[src/rtl/demux16_arbiter.sv]
// Round-robin arbiter/sequencer granting one of 16 sinks a bounded burst from a shared valid/ready source.
// Latency: req -> gnt one cycle; termination -> burst_done/IDLE one cycle. Source is stalled (in_ready=0) outside GRANT.
module demux16_arbiter #(
    parameter int BURST = 4,
    parameter int CW    = 8
) (
    input  logic        clk,
    input  logic        rst,
    input  logic [15:0] req,
    input  logic        in_valid,
    output logic        in_ready,
    output logic [3:0]  sel,
    output logic [15:0] gnt,
    output logic        busy,
    output logic        burst_done
);

    typedef enum logic {
        S_IDLE  = 1'b0,
        S_GRANT = 1'b1
    } state_t;

    state_t        state_q, state_d;
    logic [3:0]    sel_q, sel_d;
    logic [3:0]    ptr_q, ptr_d;
    logic [CW-1:0] cnt_q, cnt_d;
    logic          done_q, done_d;

    logic          win_found;
    logic [3:0]    win_idx;
    logic [3:0]    scan_idx;
    logic          beat;
    logic          last_beat;

    // Scan starts at ptr and wraps naturally through the 4-bit add.
    always_comb begin
        win_found = 1'b0;
        win_idx   = 4'd0;
        scan_idx  = 4'd0;
        for (int k = 0; k < 16; k++) begin
            scan_idx = ptr_q + 4'(k);
            if (!win_found && req[scan_idx]) begin
                win_found = 1'b1;
                win_idx   = scan_idx;
            end
        end
    end

    assign beat      = (state_q == S_GRANT) && in_valid;
    assign last_beat = beat && (cnt_q == CW'(BURST - 1));

    always_comb begin
        state_d = state_q;
        sel_d   = sel_q;
        ptr_d   = ptr_q;
        cnt_d   = cnt_q;
        done_d  = 1'b0;
        case (state_q)
            S_IDLE: begin
                if (win_found) begin
                    state_d = S_GRANT;
                    sel_d   = win_idx;
                    cnt_d   = '0;
                end
            end
            S_GRANT: begin
                if (beat) begin
                    cnt_d = cnt_q + CW'(1);
                end
                // A beat coinciding with a dropped request is still taken.
                if (last_beat || !req[sel_q]) begin
                    state_d = S_IDLE;
                    ptr_d   = sel_q + 4'd1;
                    cnt_d   = '0;
                    done_d  = 1'b1;
                end
            end
            default: begin
                state_d = S_IDLE;
            end
        endcase
    end

    always_ff @(posedge clk) begin
        if (rst) begin
            state_q <= S_IDLE;
            sel_q   <= 4'd0;
            ptr_q   <= 4'd0;
            cnt_q   <= '0;
            done_q  <= 1'b0;
        end else begin
            state_q <= state_d;
            sel_q   <= sel_d;
            ptr_q   <= ptr_d;
            cnt_q   <= cnt_d;
            done_q  <= done_d;
        end
    end

    assign busy       = (state_q == S_GRANT);
    assign in_ready   = busy;
    assign gnt        = busy ? (16'h0001 << sel_q) : 16'h0000;
    assign sel        = sel_q;
    assign burst_done = done_q;

endmodule

[config.mk]
export PLATFORM = asap7
export DESIGN_NAME = demux16_arbiter
export DESIGN_NICKNAME = d
export VERILOG_FILES = /design/src/rtl/demux16_arbiter.sv
export SDC_FILE = /design/constraint.sdc
export NUM_CORES = 1
export LEC_CHECK = 0
export BUFFER_PORTS_ARGS = -buffer_cell BUFx2_ASAP7_75t_R
export CAP_MARGIN = 20
export CORE_ASPECT_RATIO = 0.6
export CORE_MARGIN = 0.75
export CORE_UTILIZATION = 55
export CORNER = TC
export CTS_CLUSTER_SIZE = 40
export DETAILED_ROUTE_END_ITERATION = 7
export PLACE_DENSITY_LB_ADDON = 0.08
export SLEW_MARGIN = 30
export SYNTH_ARGS = -nofsm -noshare
export SYNTH_HDL_FRONTEND = slang
export SYNTH_SLANG_ARGS = --single-unit
[constraint.sdc]
# times in ps, capacitances in fF
create_clock -name clk -period 950 [get_ports clk]
set_input_delay 95 -clock clk [delete_from_list [all_inputs] [get_ports clk]]
set_output_delay 95 -clock clk [all_outputs]
set_load 0.5 [all_outputs]
Word level (Yosys, flattened, before mapping)
Index checks and enable logic that the tools add are counted.
W data, S select, Z words.
{"block": "word_totals", "input_bits": 19, "output_inout_bits": 23, "regBits": 18}
{"block": "classes", "order_cmp": 17, "eq_ne": 3, "bitwise_logic": 1, "shift": 1, "reduce_logical": 38, "addsub": 17, "mux": 75}
{"op": "$lt A4 B5 Y1 const B", "count": 17}
{"op": "$bmux W1 S4", "count": 17}
{"op": "$mux W4", "count": 16}
{"op": "$mux W1", "count": 36}
{"op": "$add A4 B4 Y4 const B", "count": 8}
{"op": "$mux W8", "count": 3}
{"op": "$logic_and A1 B1 Y1", "count": 17}
{"op": "$add A4 B3 Y4 const B", "count": 4}
{"op": "$logic_not A1 Y1", "count": 16}
{"op": "$mux W16", "count": 1}
{"op": "$pmux W8 S2", "count": 1}
{"op": "$shl A1 B4 Y16 const A", "count": 1}
{"op": "$add A4 B1 Y4 const B", "count": 2}
{"op": "$add A4 B2 Y4 const B", "count": 2}
{"op": "$add A8 B1 Y8 const B", "count": 1}
{"op": "$eq A8 B2 Y1 const B", "count": 1}
{"op": "$reduce_and A2 Y1", "count": 3}
{"op": "$ne A3 B1 Y1 const B", "count": 1}
{"op": "$ne A2 B2 Y1 const B", "count": 1}
{"op": "$pmux W1 S2", "count": 1}
{"op": "$reduce_or A2 Y1", "count": 1}
{"op": "$logic_or A1 B1 Y1", "count": 1}
{"op": "$not A1 Y1", "count": 1}

Logic depth before layout (Yosys ltp)
Gate-level depths: netlist of run 1.
{"block": "logic_depth", "ltp_word": 50, "mapped_depth": 14, "depth_no_buf": 11}

Worst setup path before layout of run 1
No wires, ideal clock.
{"block": "synth_timing", "kind": "register -> register", "startpoint": "register ptr_q[2]", "endpoint": "register cnt_q[1]", "setup_time_ps": 21.6, "path_stages_with_launch": 14, "arrival_ps": 443.7, "slack_ps": 484.7, "path_buffers": 2, "synth_period_minus_slack_ps": 465.3, "cell_sequence": "DFFHQNx1 -> BUFx4f -> INVx1 -> XNOR2x2 -> AND2x2 -> AO22x1 -> NOR2x1 -> AND5x2 -> AND4x2 -> AO31x2 -> BUFx6f -> NAND2x1 -> AO21x1 -> AOI21x1"}
{"block": "synth_between", "elab_chain_cells": 50, "word_cells_on_any_way": 95}
{"element": "from (decl)", "line_no": "25", "source": "logic [3:0] ptr_q, ptr_d;"}
{"element": "from (signal assigned)", "line_no": "94", "source": "ptr_q <= ptr_d;"}
{"element": "parallel branches: the longest is 47 deep, another holds $add A4 B1 Y4"}
{"element": "$mux W1 (*)", "line_no": "42", "source": "if (!win_found && req[scan_idx]) begin"}
{"element": "$ne A2 B2 Y1 (no source line) (*)"}
{"element": "$reduce_and A2 Y1 (no source line) (*)"}
{"element": "to (signal assigned)", "line_no": "95", "source": "cnt_q <= cnt_d;"}
{"element": "to (decl)", "line_no": "26", "source": "logic [CW-1:0] cnt_q, cnt_d;"}
Every way passes the cells marked *. The select of a mux whose other input is x is not followed.
A chain may end at the register's enable or synchronous reset.

Worst setup path after layout of run 1
{"block": "layout_timing", "startpoint": "register ptr_q[2]", "endpoint": "register cnt_q[3]"}
The elaborated chain is that of the path after synthesis.

==> metrics.cfg, run 1 <==
[global_routing]
overflow = 0
grt_pass1_vias = 3757
grtUsagem3 = 0.208
grt_usage = 0.121
grt_max_degree = 67
top_usage_layer = M2
use_m4 = 0.0427
grt_pass1_wl_mm = 1.85
use_m2 = 0.327

[timing]
relSlewSlack = 0.364
holdWs_ps = 74.5
setup-tns-final_ps = 0
min_period_over_period = 0.643
min_period_ps = 610
fmax_mhz = 1640
setup_viol = 0
tightest_slew_ps = 204
hold_viol_final = 0
rsz0062_at_grt = false
slew_violations = 0
skew_ps = 3.11

[floorplan]
die_area_um2 = 120
fp.dieW_um = 13.7
start_util = 0.574
io_pins = 42
rows = 26
core_area_um2 = 84.9
die_y_um = 8.79

[drt]
drt_pre_antenna_iters = 4
post_drt_via_cell_ratio = 8.50
wl_m2_um = 483
avgRoutedWirePerCell_um = 2.28
drc = 0
m3_wirelength_um = 493
route.vias.total = 4464
m4_length_um = 188
drtAntennaViolNets = 0
drtIter0Drc = 122
wl_mm = 1.20

[place]
io_buffers = 41
gp_congestion = 0.636
dp.final_hpwl_um = 972
postPlaceCellArea_um2 = 50.7

[synthesis]
avgSynthCellArea_um2 = 0.108
ys_seq_elements = 18
ys_seq_area_frac = 0.108
syn_inst = 450
syn_nets = 469
netlist_area_um2 = 48.7
ys_types = 49
yosysWarnings = 1

[layout]
area_delta_synth_final_pct = 5.33
fillCellCount = 464
mostFrequentLayoutCell = INVx1
multiInputGateArea_um2 = 38.9
drive_gt1_frac = 0.406
finish.instance_area_um2 = 51.3
n_antenna_cell = 0
nets = 493
seq_area_um2 = 5.28
final_cell_mix = INVx1, AND2x2, BUFx2, OA211x2

[run]
maxCapViolCount = 0

[hold_path]
hp-class = flop to flop
hold_depth = 2

[setup_path]
crit_arrival_ps = 657
cp-start-kind = flop
critPathKind = flop to flop
reg2reg_depth = 11
required_ps = 996
setup.worst_path.end_class = flop
cp_max_fo = 21

[clock_tree]
cts_made_buffers = 3
clock_sinks = 18
clock_latency_ps = 52
cts-root-buf = BUFx4
cts_buffer_depth = 2
htree_levels = 1
cts-resized-gates = 0
tritoncts = done
cts_setup_buffers = 0
clk_pin_slew_worst_paths_ps = 22
cts-hold-fix-buffers = 0

[power_and_ir_drop]
vdd_drop_max_v = 0.00137
power_mw = 0.338
power_density_nw_per_um2 = 6590
leakagePower_nw = 45.1

[status]
status = complete, no violations

per-stage QoR:
step | utilization | worst slack [ps] | cells
3_5_place_dp | 0.596 | 267 | 519
2_1_floorplan | - | 485 | 450
5_1_grt | 0.604 | 324 | 525
3_3_place_gp | 0.596 | 276 | 519
6_report | 0.604 | 340 | 525
4_1_cts | 0.601 | 270 | 523
cell usage after synthesis, drive strengths merged:
cell type / count / area share
OR2: 12 / 0.024
AO222: 1 / 0.0036
AND5: 4 / 0.013
NOR3: 1 / 0.0033
NAND2: 34 / 0.062
AND4: 6 / 0.014
AO31: 2 / 0.0096
XNOR2: 13 / 0.043
OA221: 2 / 0.0096
OR3: 27 / 0.048
OA211: 37 / 0.089
AOI22: 5 / 0.015
OR5: 2 / 0.0048
AO32: 7 / 0.017
OA22: 1 / 0.0030
XOR2: 1 / 0.0033
AND3: 23 / 0.042
AO21: 33 / 0.059
AO211: 1 / 0.0048
AO221: 8 / 0.024
OAI21: 9 / 0.022
NOR2: 27 / 0.048
BUF: 24 / 0.054
OA33: 2 / 0.0060
INV: 45 / 0.041
AO22: 8 / 0.022
NAND3: 3 / 0.0099
AND2: 43 / 0.079
DFFHQN: 18 / 0.11
AOI21: 18 / 0.043
AOI211: 3 / 0.011
AOI221: 1 / 0.0042
OR4: 9 / 0.019
OA21: 20 / 0.042
power by group:
group	internal [mW]	switching (mW)	leakage (nW)	total [mW]
combinational	0.131	0.145	40.6	0.276
clock	0.00676	0.00691	0.426	0.0137
sequential	0.0299	0.0185	4.10	0.0484
total	0.168	0.170	45.1	0.338
worst paths after layout:
kind	from	end	slack, ps
hold / removal	cnt_q[7]$_SDFFE_PP0P_	cnt_q[7]$_SDFFE_PP0P_	75
setup reg to reg	ptr_q[2]$_SDFFE_PP0P_	cnt_q[3]$_SDFFE_PP0P_	340
hold reg to reg	cnt_q[7]$_SDFFE_PP0P_	cnt_q[7]$_SDFFE_PP0P_	75
setup / recovery	ptr_q[2]$_SDFFE_PP0P_	cnt_q[3]$_SDFFE_PP0P_	340
registers in the layout, summed over array words and instances (netlist names):
name,count
ptr_q,4
sel,4
busy,1
cnt_q,8
burst_done,1
kinds of logic after synthesis:
kind of cell,share of synthesized area
xor gates and xnor gates,0.0467
DFF,0.108
and+or+nand+nor,0.368
AOI/OAI and AO/OA,0.383
buffers and inverters,0.0946
critical path, stage by stage (launching register included):
cell and delay (ps):
DFFHQNx1 127, INVx1 73, XNOR2x2 65, AND2x2 31, AOI22x1 27, OA221x2 32
AND3x2 48, AND4x2 56, AO31x2 45, AO21x1 45, OR5x1 36, AOI21x1 10
layer usage:
metal,vias up,share of wire
M7,-,0
M6,0,0.0025
M5,2,0.023
M4,39,0.16
M3,397,0.41
M2,2341,0.40
M1,1685,-
cell type report:
type	instances	area share
Multi-Input combinational cell	363	0.757
Inverter	45	0.0389
Timing Repair Buffer	43	0.0639
Sequential cell	18	0.103
Tap cell	52	0.0295
Clock buffer	4	0.00739
Note: power is estimated with default switching activity, not from simulation.
==> run 2, diff against run 1 <==
Clock period 950 ps to 595 ps, I/O delays scaled along.
==> run 2 against run 1 <==
Against the previous run: global-route usage is 0.69 points higher; sequential cell count stayed put; largest power group unchanged; register-to-register slack worse by 310 ps; combinational power is 68% higher; via count is 2.5% higher; die area stayed put; core utilization is 0.62 points higher; total power is 62% higher; critical path type unchanged; cell area is 1.0% higher; worst hold slack worse by 35 ps; non-clock buffer count is 3 higher; clock-buffer cell count stayed put.
==> metrics.cfg, run 2 (same netlist as run 1, synthesis figures left out) <==
[timing]
skew_ps = 2.79
min_period_ps = 567
hold_viol_final = 0
fmax_mhz = 1760
setup-tns-final_ps = 0
relSlewSlack = 0.597
tightest_slew_ps = 129
slew_violations = 0
rsz0062_at_grt = false
min_period_over_period = 0.953
setup_viol = 0

[clock_tree]
cts-resized-gates = 0
cts-hold-fix-buffers = 0
cts_made_buffers = 3
tritoncts = done
cts_buffer_depth = 2
cts-root-buf = BUFx4
clock_sinks = 18
cts_setup_buffers = 0
clock_latency_ps = 52
htree_levels = 1
clk_pin_slew_worst_paths_ps = 22

[drt]
drt_pre_antenna_iters = 4
drtAntennaViolNets = 0
avgRoutedWirePerCell_um = 2.35
drtIter0Drc = 111
wl_mm = 1.24
drc = 0
route.vias.total = 4574
post_drt_via_cell_ratio = 8.66

[layout]
n_antenna_cell = 0
fillCellCount = 486
area_delta_synth_final_pct = 6.40
largest_reg_flops = 8
nets = 496
final_cells = 528
mostFrequentLayoutCell = INVx1
finish.instance_area_um2 = 51.8
drive_gt1_frac = 0.410
final_cell_mix = INVx1, AND2x2, BUFx2, OA211x2
top_register = cnt_q

[floorplan]
rows = 26
die_y_um = 8.79
io_pins = 42
start_util = 0.574
fp.dieW_um = 13.7
die_area_um2 = 120
core_area_um2 = 84.9

[power_and_ir_drop]
vdd_drop_max_v = 0.00228
power_mw = 0.549
power_density_nw_per_um2 = 10600
leakagePower_nw = 46.5

[setup_path]
slowest_delay_ps = 93
required_ps = 642
crit_buf_inv = 1
cp-start-kind = flop
reg2reg_slack_ps = 28
crit_arrival_ps = 614
reg2reg_depth = 12
crit_cells = 12
cp_slowest_cell = DFFHQNx2
setup.worst_path.end_class = flop
cp_max_fo = 55
critPathKind = flop to flop
path_cells = BUFx24 > NAND2x1 > OA211x2 > OA33x2 > OA211x2 > AND4x2 > AND3x2 > AND4x2 > AO31x2 > AO21x1 > OR5x1 > AOI21x1
crit_family = simple AND/OR/NAND/NOR gates

[place]
gp_congestion = 0.638
postPlaceCellArea_um2 = 51.4
dp.final_hpwl_mm = 1.01
io_buffers = 41
placedCellCount = 524

[global_routing]
grt_usage = 0.128
use_m2 = 0.344
grt_pass1_wl_mm = 1.94
top_usage_layer = M2
use_m4 = 0.0646
overflow = 0
grt_max_degree = 56
grtUsagem3 = 0.207
grt_pass1_vias = 3776

[status]
status = complete, no violations

[hold_path]
hold_depth = 2
hp-class = input pin to flop

[run]
maxCapViolCount = 0

## run 2: cell types whose count changed in the layout (fill, tap and decap cells not counted)
cell	change
BUFx24	+1
BUFx2	-1
DFFHQNx2	+1
BUFx4f	+1
BUFx3	+4
DFFHQNx3	-1
BUFx6f	-2
## run 2: layer usage
layer / vias up / wire (µm)
M2: 2389 / 509
M1: 1691 / -
M4: 41 / 211
M6: 0 / 0
M3: 453 / 501
M7: - / 0
M5: 0 / 19
## run 2: layout make-up
| class | count | area, µm² | area share |
|---|---|---|---|
| multi-input combinational | 363 | 38.9 | 0.750 |
| sequential | 18 | 5.26 | 0.102 |
| timing repair buffer | 46 | 3.78 | 0.0728 |
| inverter | 45 | 2.00 | 0.0385 |
| tap | 52 | 1.52 | 0.0292 |
| clock buffer | 4 | 0.423 | 0.00816 |
## run 2: where the power goes
part | total [mW] | internal (mW) | switching, mW
clock | 0.0241 | 0.0122 | 0.0119
combinational | 0.464 | 0.212 | 0.252
sequential | 0.0611 | 0.0475 | 0.0136
total | 0.549 | 0.271 | 0.278
## run 2: through the flow
stage	utilization	setup slack (ps)	hold WS (ps)
after floorplan	-	130	67.6
after global placement	0.606	49.7	72.3
after detailed placement	0.606	43.4	70.5
after CTS	0.611	44.9	39.1
after global routing	0.611	22.5	40.8
final	0.611	27.9	39.8
## run 2: worst paths after layout
check | from | endpoint
max | ptr_q[1]$_SDFFE_PP0P_ | cnt_q[7]$_SDFFE_PP0P_
min | rst | cnt_q[6]$_SDFFE_PP0P_
max reg2reg | ptr_q[1]$_SDFFE_PP0P_ | cnt_q[7]$_SDFFE_PP0P_
min reg2reg | cnt_q[7]$_SDFFE_PP0P_ | cnt_q[7]$_SDFFE_PP0P_
==> run 3, diff against run 2 <==
Settings changed: CORE_ASPECT_RATIO 0.6 to 0.7.
==> run 3 against run 2 <==
Against the previous run: maximum frequency rose by 3.0%; routed wire length fell by 5.6%; clock-buffer cell count stayed put; via count down 5.0%; worst hold slack worse by 0.091 ps; clock power is 11% lower; non-clock buffer count increased by 1; first-iteration DRC count is 36% higher; core utilization is 0.069 points lower; setup slack better by 17 ps; sequential power rose by 3.9%; global-route usage down 0.89 points; critical path type unchanged; largest cell class unchanged; highest routed layer unchanged.
==> metrics.cfg, run 3 (same netlist as run 1, synthesis figures left out) <==
[status]
status = complete, no violations

[setup_path]
setup.worst_path.end_class = flop
cp_slowest_cell = DFFHQNx1
rr_startpoint = ptr_q[0]$_SDFFE_PP0P_
cp-start-kind = flop
crit_buf_inv = 1
critPathKind = flop to flop
slowest_delay_ps = 90
required_ps = 633
cp_max_fo = 20
path_cells = INVx2 > OA211x2 > OA33x2 > OA211x2 > AND4x2 > AND3x2 > AND4x2 > AO31x2 > AO21x1 > OR5x1 > AOI21x1
reg2reg_depth = 11
reg2reg_slack_ps = 45
crit_arrival_ps = 588
crit_family = compound AO/OA/AOI/OAI gates
rr_endpoint = cnt_q[3]$_SDFFE_PP0P_

[place]
placedCellCount = 529
gp_congestion = 0.634
io_buffers = 41
dp.final_hpwl_um = 949

[timing]
relSlewSlack = 0.646
tightest_slew_ps = 113
min_period_ps = 550
setup_viol = 0
fmax_mhz = 1820
slew_violations = 0
rsz0062_at_grt = false
setup-tns-final_ps = 0
hold_viol_final = 0
min_period_over_period = 0.925
skew_ps = 2.85

[layout]
fillCellCount = 498
seq_area_um2 = 5.26
nets = 497
largest_reg_flops = 8
final_cells = 533
final_cell_mix = INVx1, AND2x2, BUFx2, OA211x2
multiInputGateArea_um2 = 38.9
area_delta_synth_final_pct = 6.28
drive_gt1_frac = 0.413
n_antenna_cell = 0
top_register = cnt_q

[clock_tree]
cts_buffer_depth = 2
clock_latency_ps = 51
cts_made_buffers = 3
cts-hold-fix-buffers = 0
tritoncts = done
htree_levels = 1
cts-root-buf = BUFx4
clk_pin_slew_worst_paths_ps = 20
clock_sinks = 18
cts_setup_buffers = 0

[drt]
post_drt_via_cell_ratio = 8.15
drt_pre_antenna_iters = 3
avgRoutedWirePerCell_um = 2.20
drtAntennaViolNets = 0
drc = 0
drtIter0Drc = 151
wl_mm = 1.17
route.vias.total = 4346

[floorplan]
die_area_um2 = 120
rows = 28
core_area_um2 = 84.9
die_y_um = 9.37
start_util = 0.574
fp.dieW_um = 12.7
io_pins = 42

[power_and_ir_drop]
power_density_nw_per_um2 = 10400
vdd_drop_max_v = 0.00470
power_mw = 0.541
leakagePower_nw = 45.9

[global_routing]
grt_pass1_vias = 3773
grt_pass1_wl_mm = 1.84
grt_usage = 0.119
overflow = 0
grt_max_degree = 59

[run]
maxCapViolCount = 0

[hold_path]
hp-start = rst
hp-class = input pin to flop
holdPathEnd = cnt_q[7]$_SDFFE_PP0P_
hold_depth = 2

==> run 3: cell count changes in the layout (fill, tap and decap cells not counted), sizes merged <==
| cell | change |
|---|---|
| BUF | +1 |
==> run 3: timing repair <==
action / CTS / global route
hold endpoints to repair: 0 / 0
gates resized for setup: 0 / 1
setup endpoints to repair: 0 / 2
==> run 3: metal layers <==
layer | wire length [µm] | share of wire | track usage
M2 | 488 | 0.42 | 0.311
M3 | 501 | 0.43 | 0.214
M4 | 158 | 0.13 | 0.0385
M5 | 24 | 0.020 | 0.0132
M6 | 0 | 0 | 0
M7 | 0 | 0 | 0
==> run 3: cell type report <==
class	instances	share of cell area
multi-input cells	363	0.751
flip-flops and latches	18	0.102
repair buffers	47	0.0701
inverters	45	0.0389
well taps	56	0.0315
clock buffers	4	0.00732
==> run 3: worst max-delay path by stage <==
stage | from | endpoint | slack (ps) | depth (start not counted)
final | ptr_q[0]$_SDFFE_PP0P_ | cnt_q[3]$_SDFFE_PP0P_ | 45 | 11
after global routing | ptr_q[0]$_SDFFE_PP0P_ | cnt_q[3]$_SDFFE_PP0P_ | 30 | 11
after CTS | ptr_q[0]$_SDFFE_PP0P_ | cnt_q[3]$_SDFFE_PP0P_ | 19 | 11
after detailed placement | ptr_q[0]$_SDFFE_PP0P_ | cnt_q[3]$_SDFFE_PP0P_ | 17 | 11
after global placement | ptr_q[0]$_SDFFE_PP0P_ | cnt_q[7]$_SDFFE_PP0P_ | 25 | 11
after floorplan | ptr_q[2]$_SDFFE_PP0P_ | cnt_q[1]$_SDFFE_PP0P_ | 130 | 13
==> run 3: through the flow <==
| stage | hold slack (ps) | cell area [µm²] | setup slack [ps] | utilization |
|---|---|---|---|---|
| after CTS | 40.1 | 51.8 | 18.5 | 0.610 |
| after floorplan | 67.6 | 48.7 | 130 | - |
| after detailed placement | 71.5 | 51.4 | 17.1 | 0.605 |
| after global routing | 40.7 | 51.8 | 30.2 | 0.610 |
| after global placement | 71.5 | 51.4 | 24.6 | 0.605 |
| final | 39.7 | 51.8 | 44.6 | 0.610 |
==> run 3: report_power, final <==
part           internal (mW)  total (mW)  switching, mW
clock                 0.0108      0.0214         0.0106
combinational          0.210       0.456          0.246
sequential            0.0476      0.0635         0.0159
total                  0.268       0.541          0.272
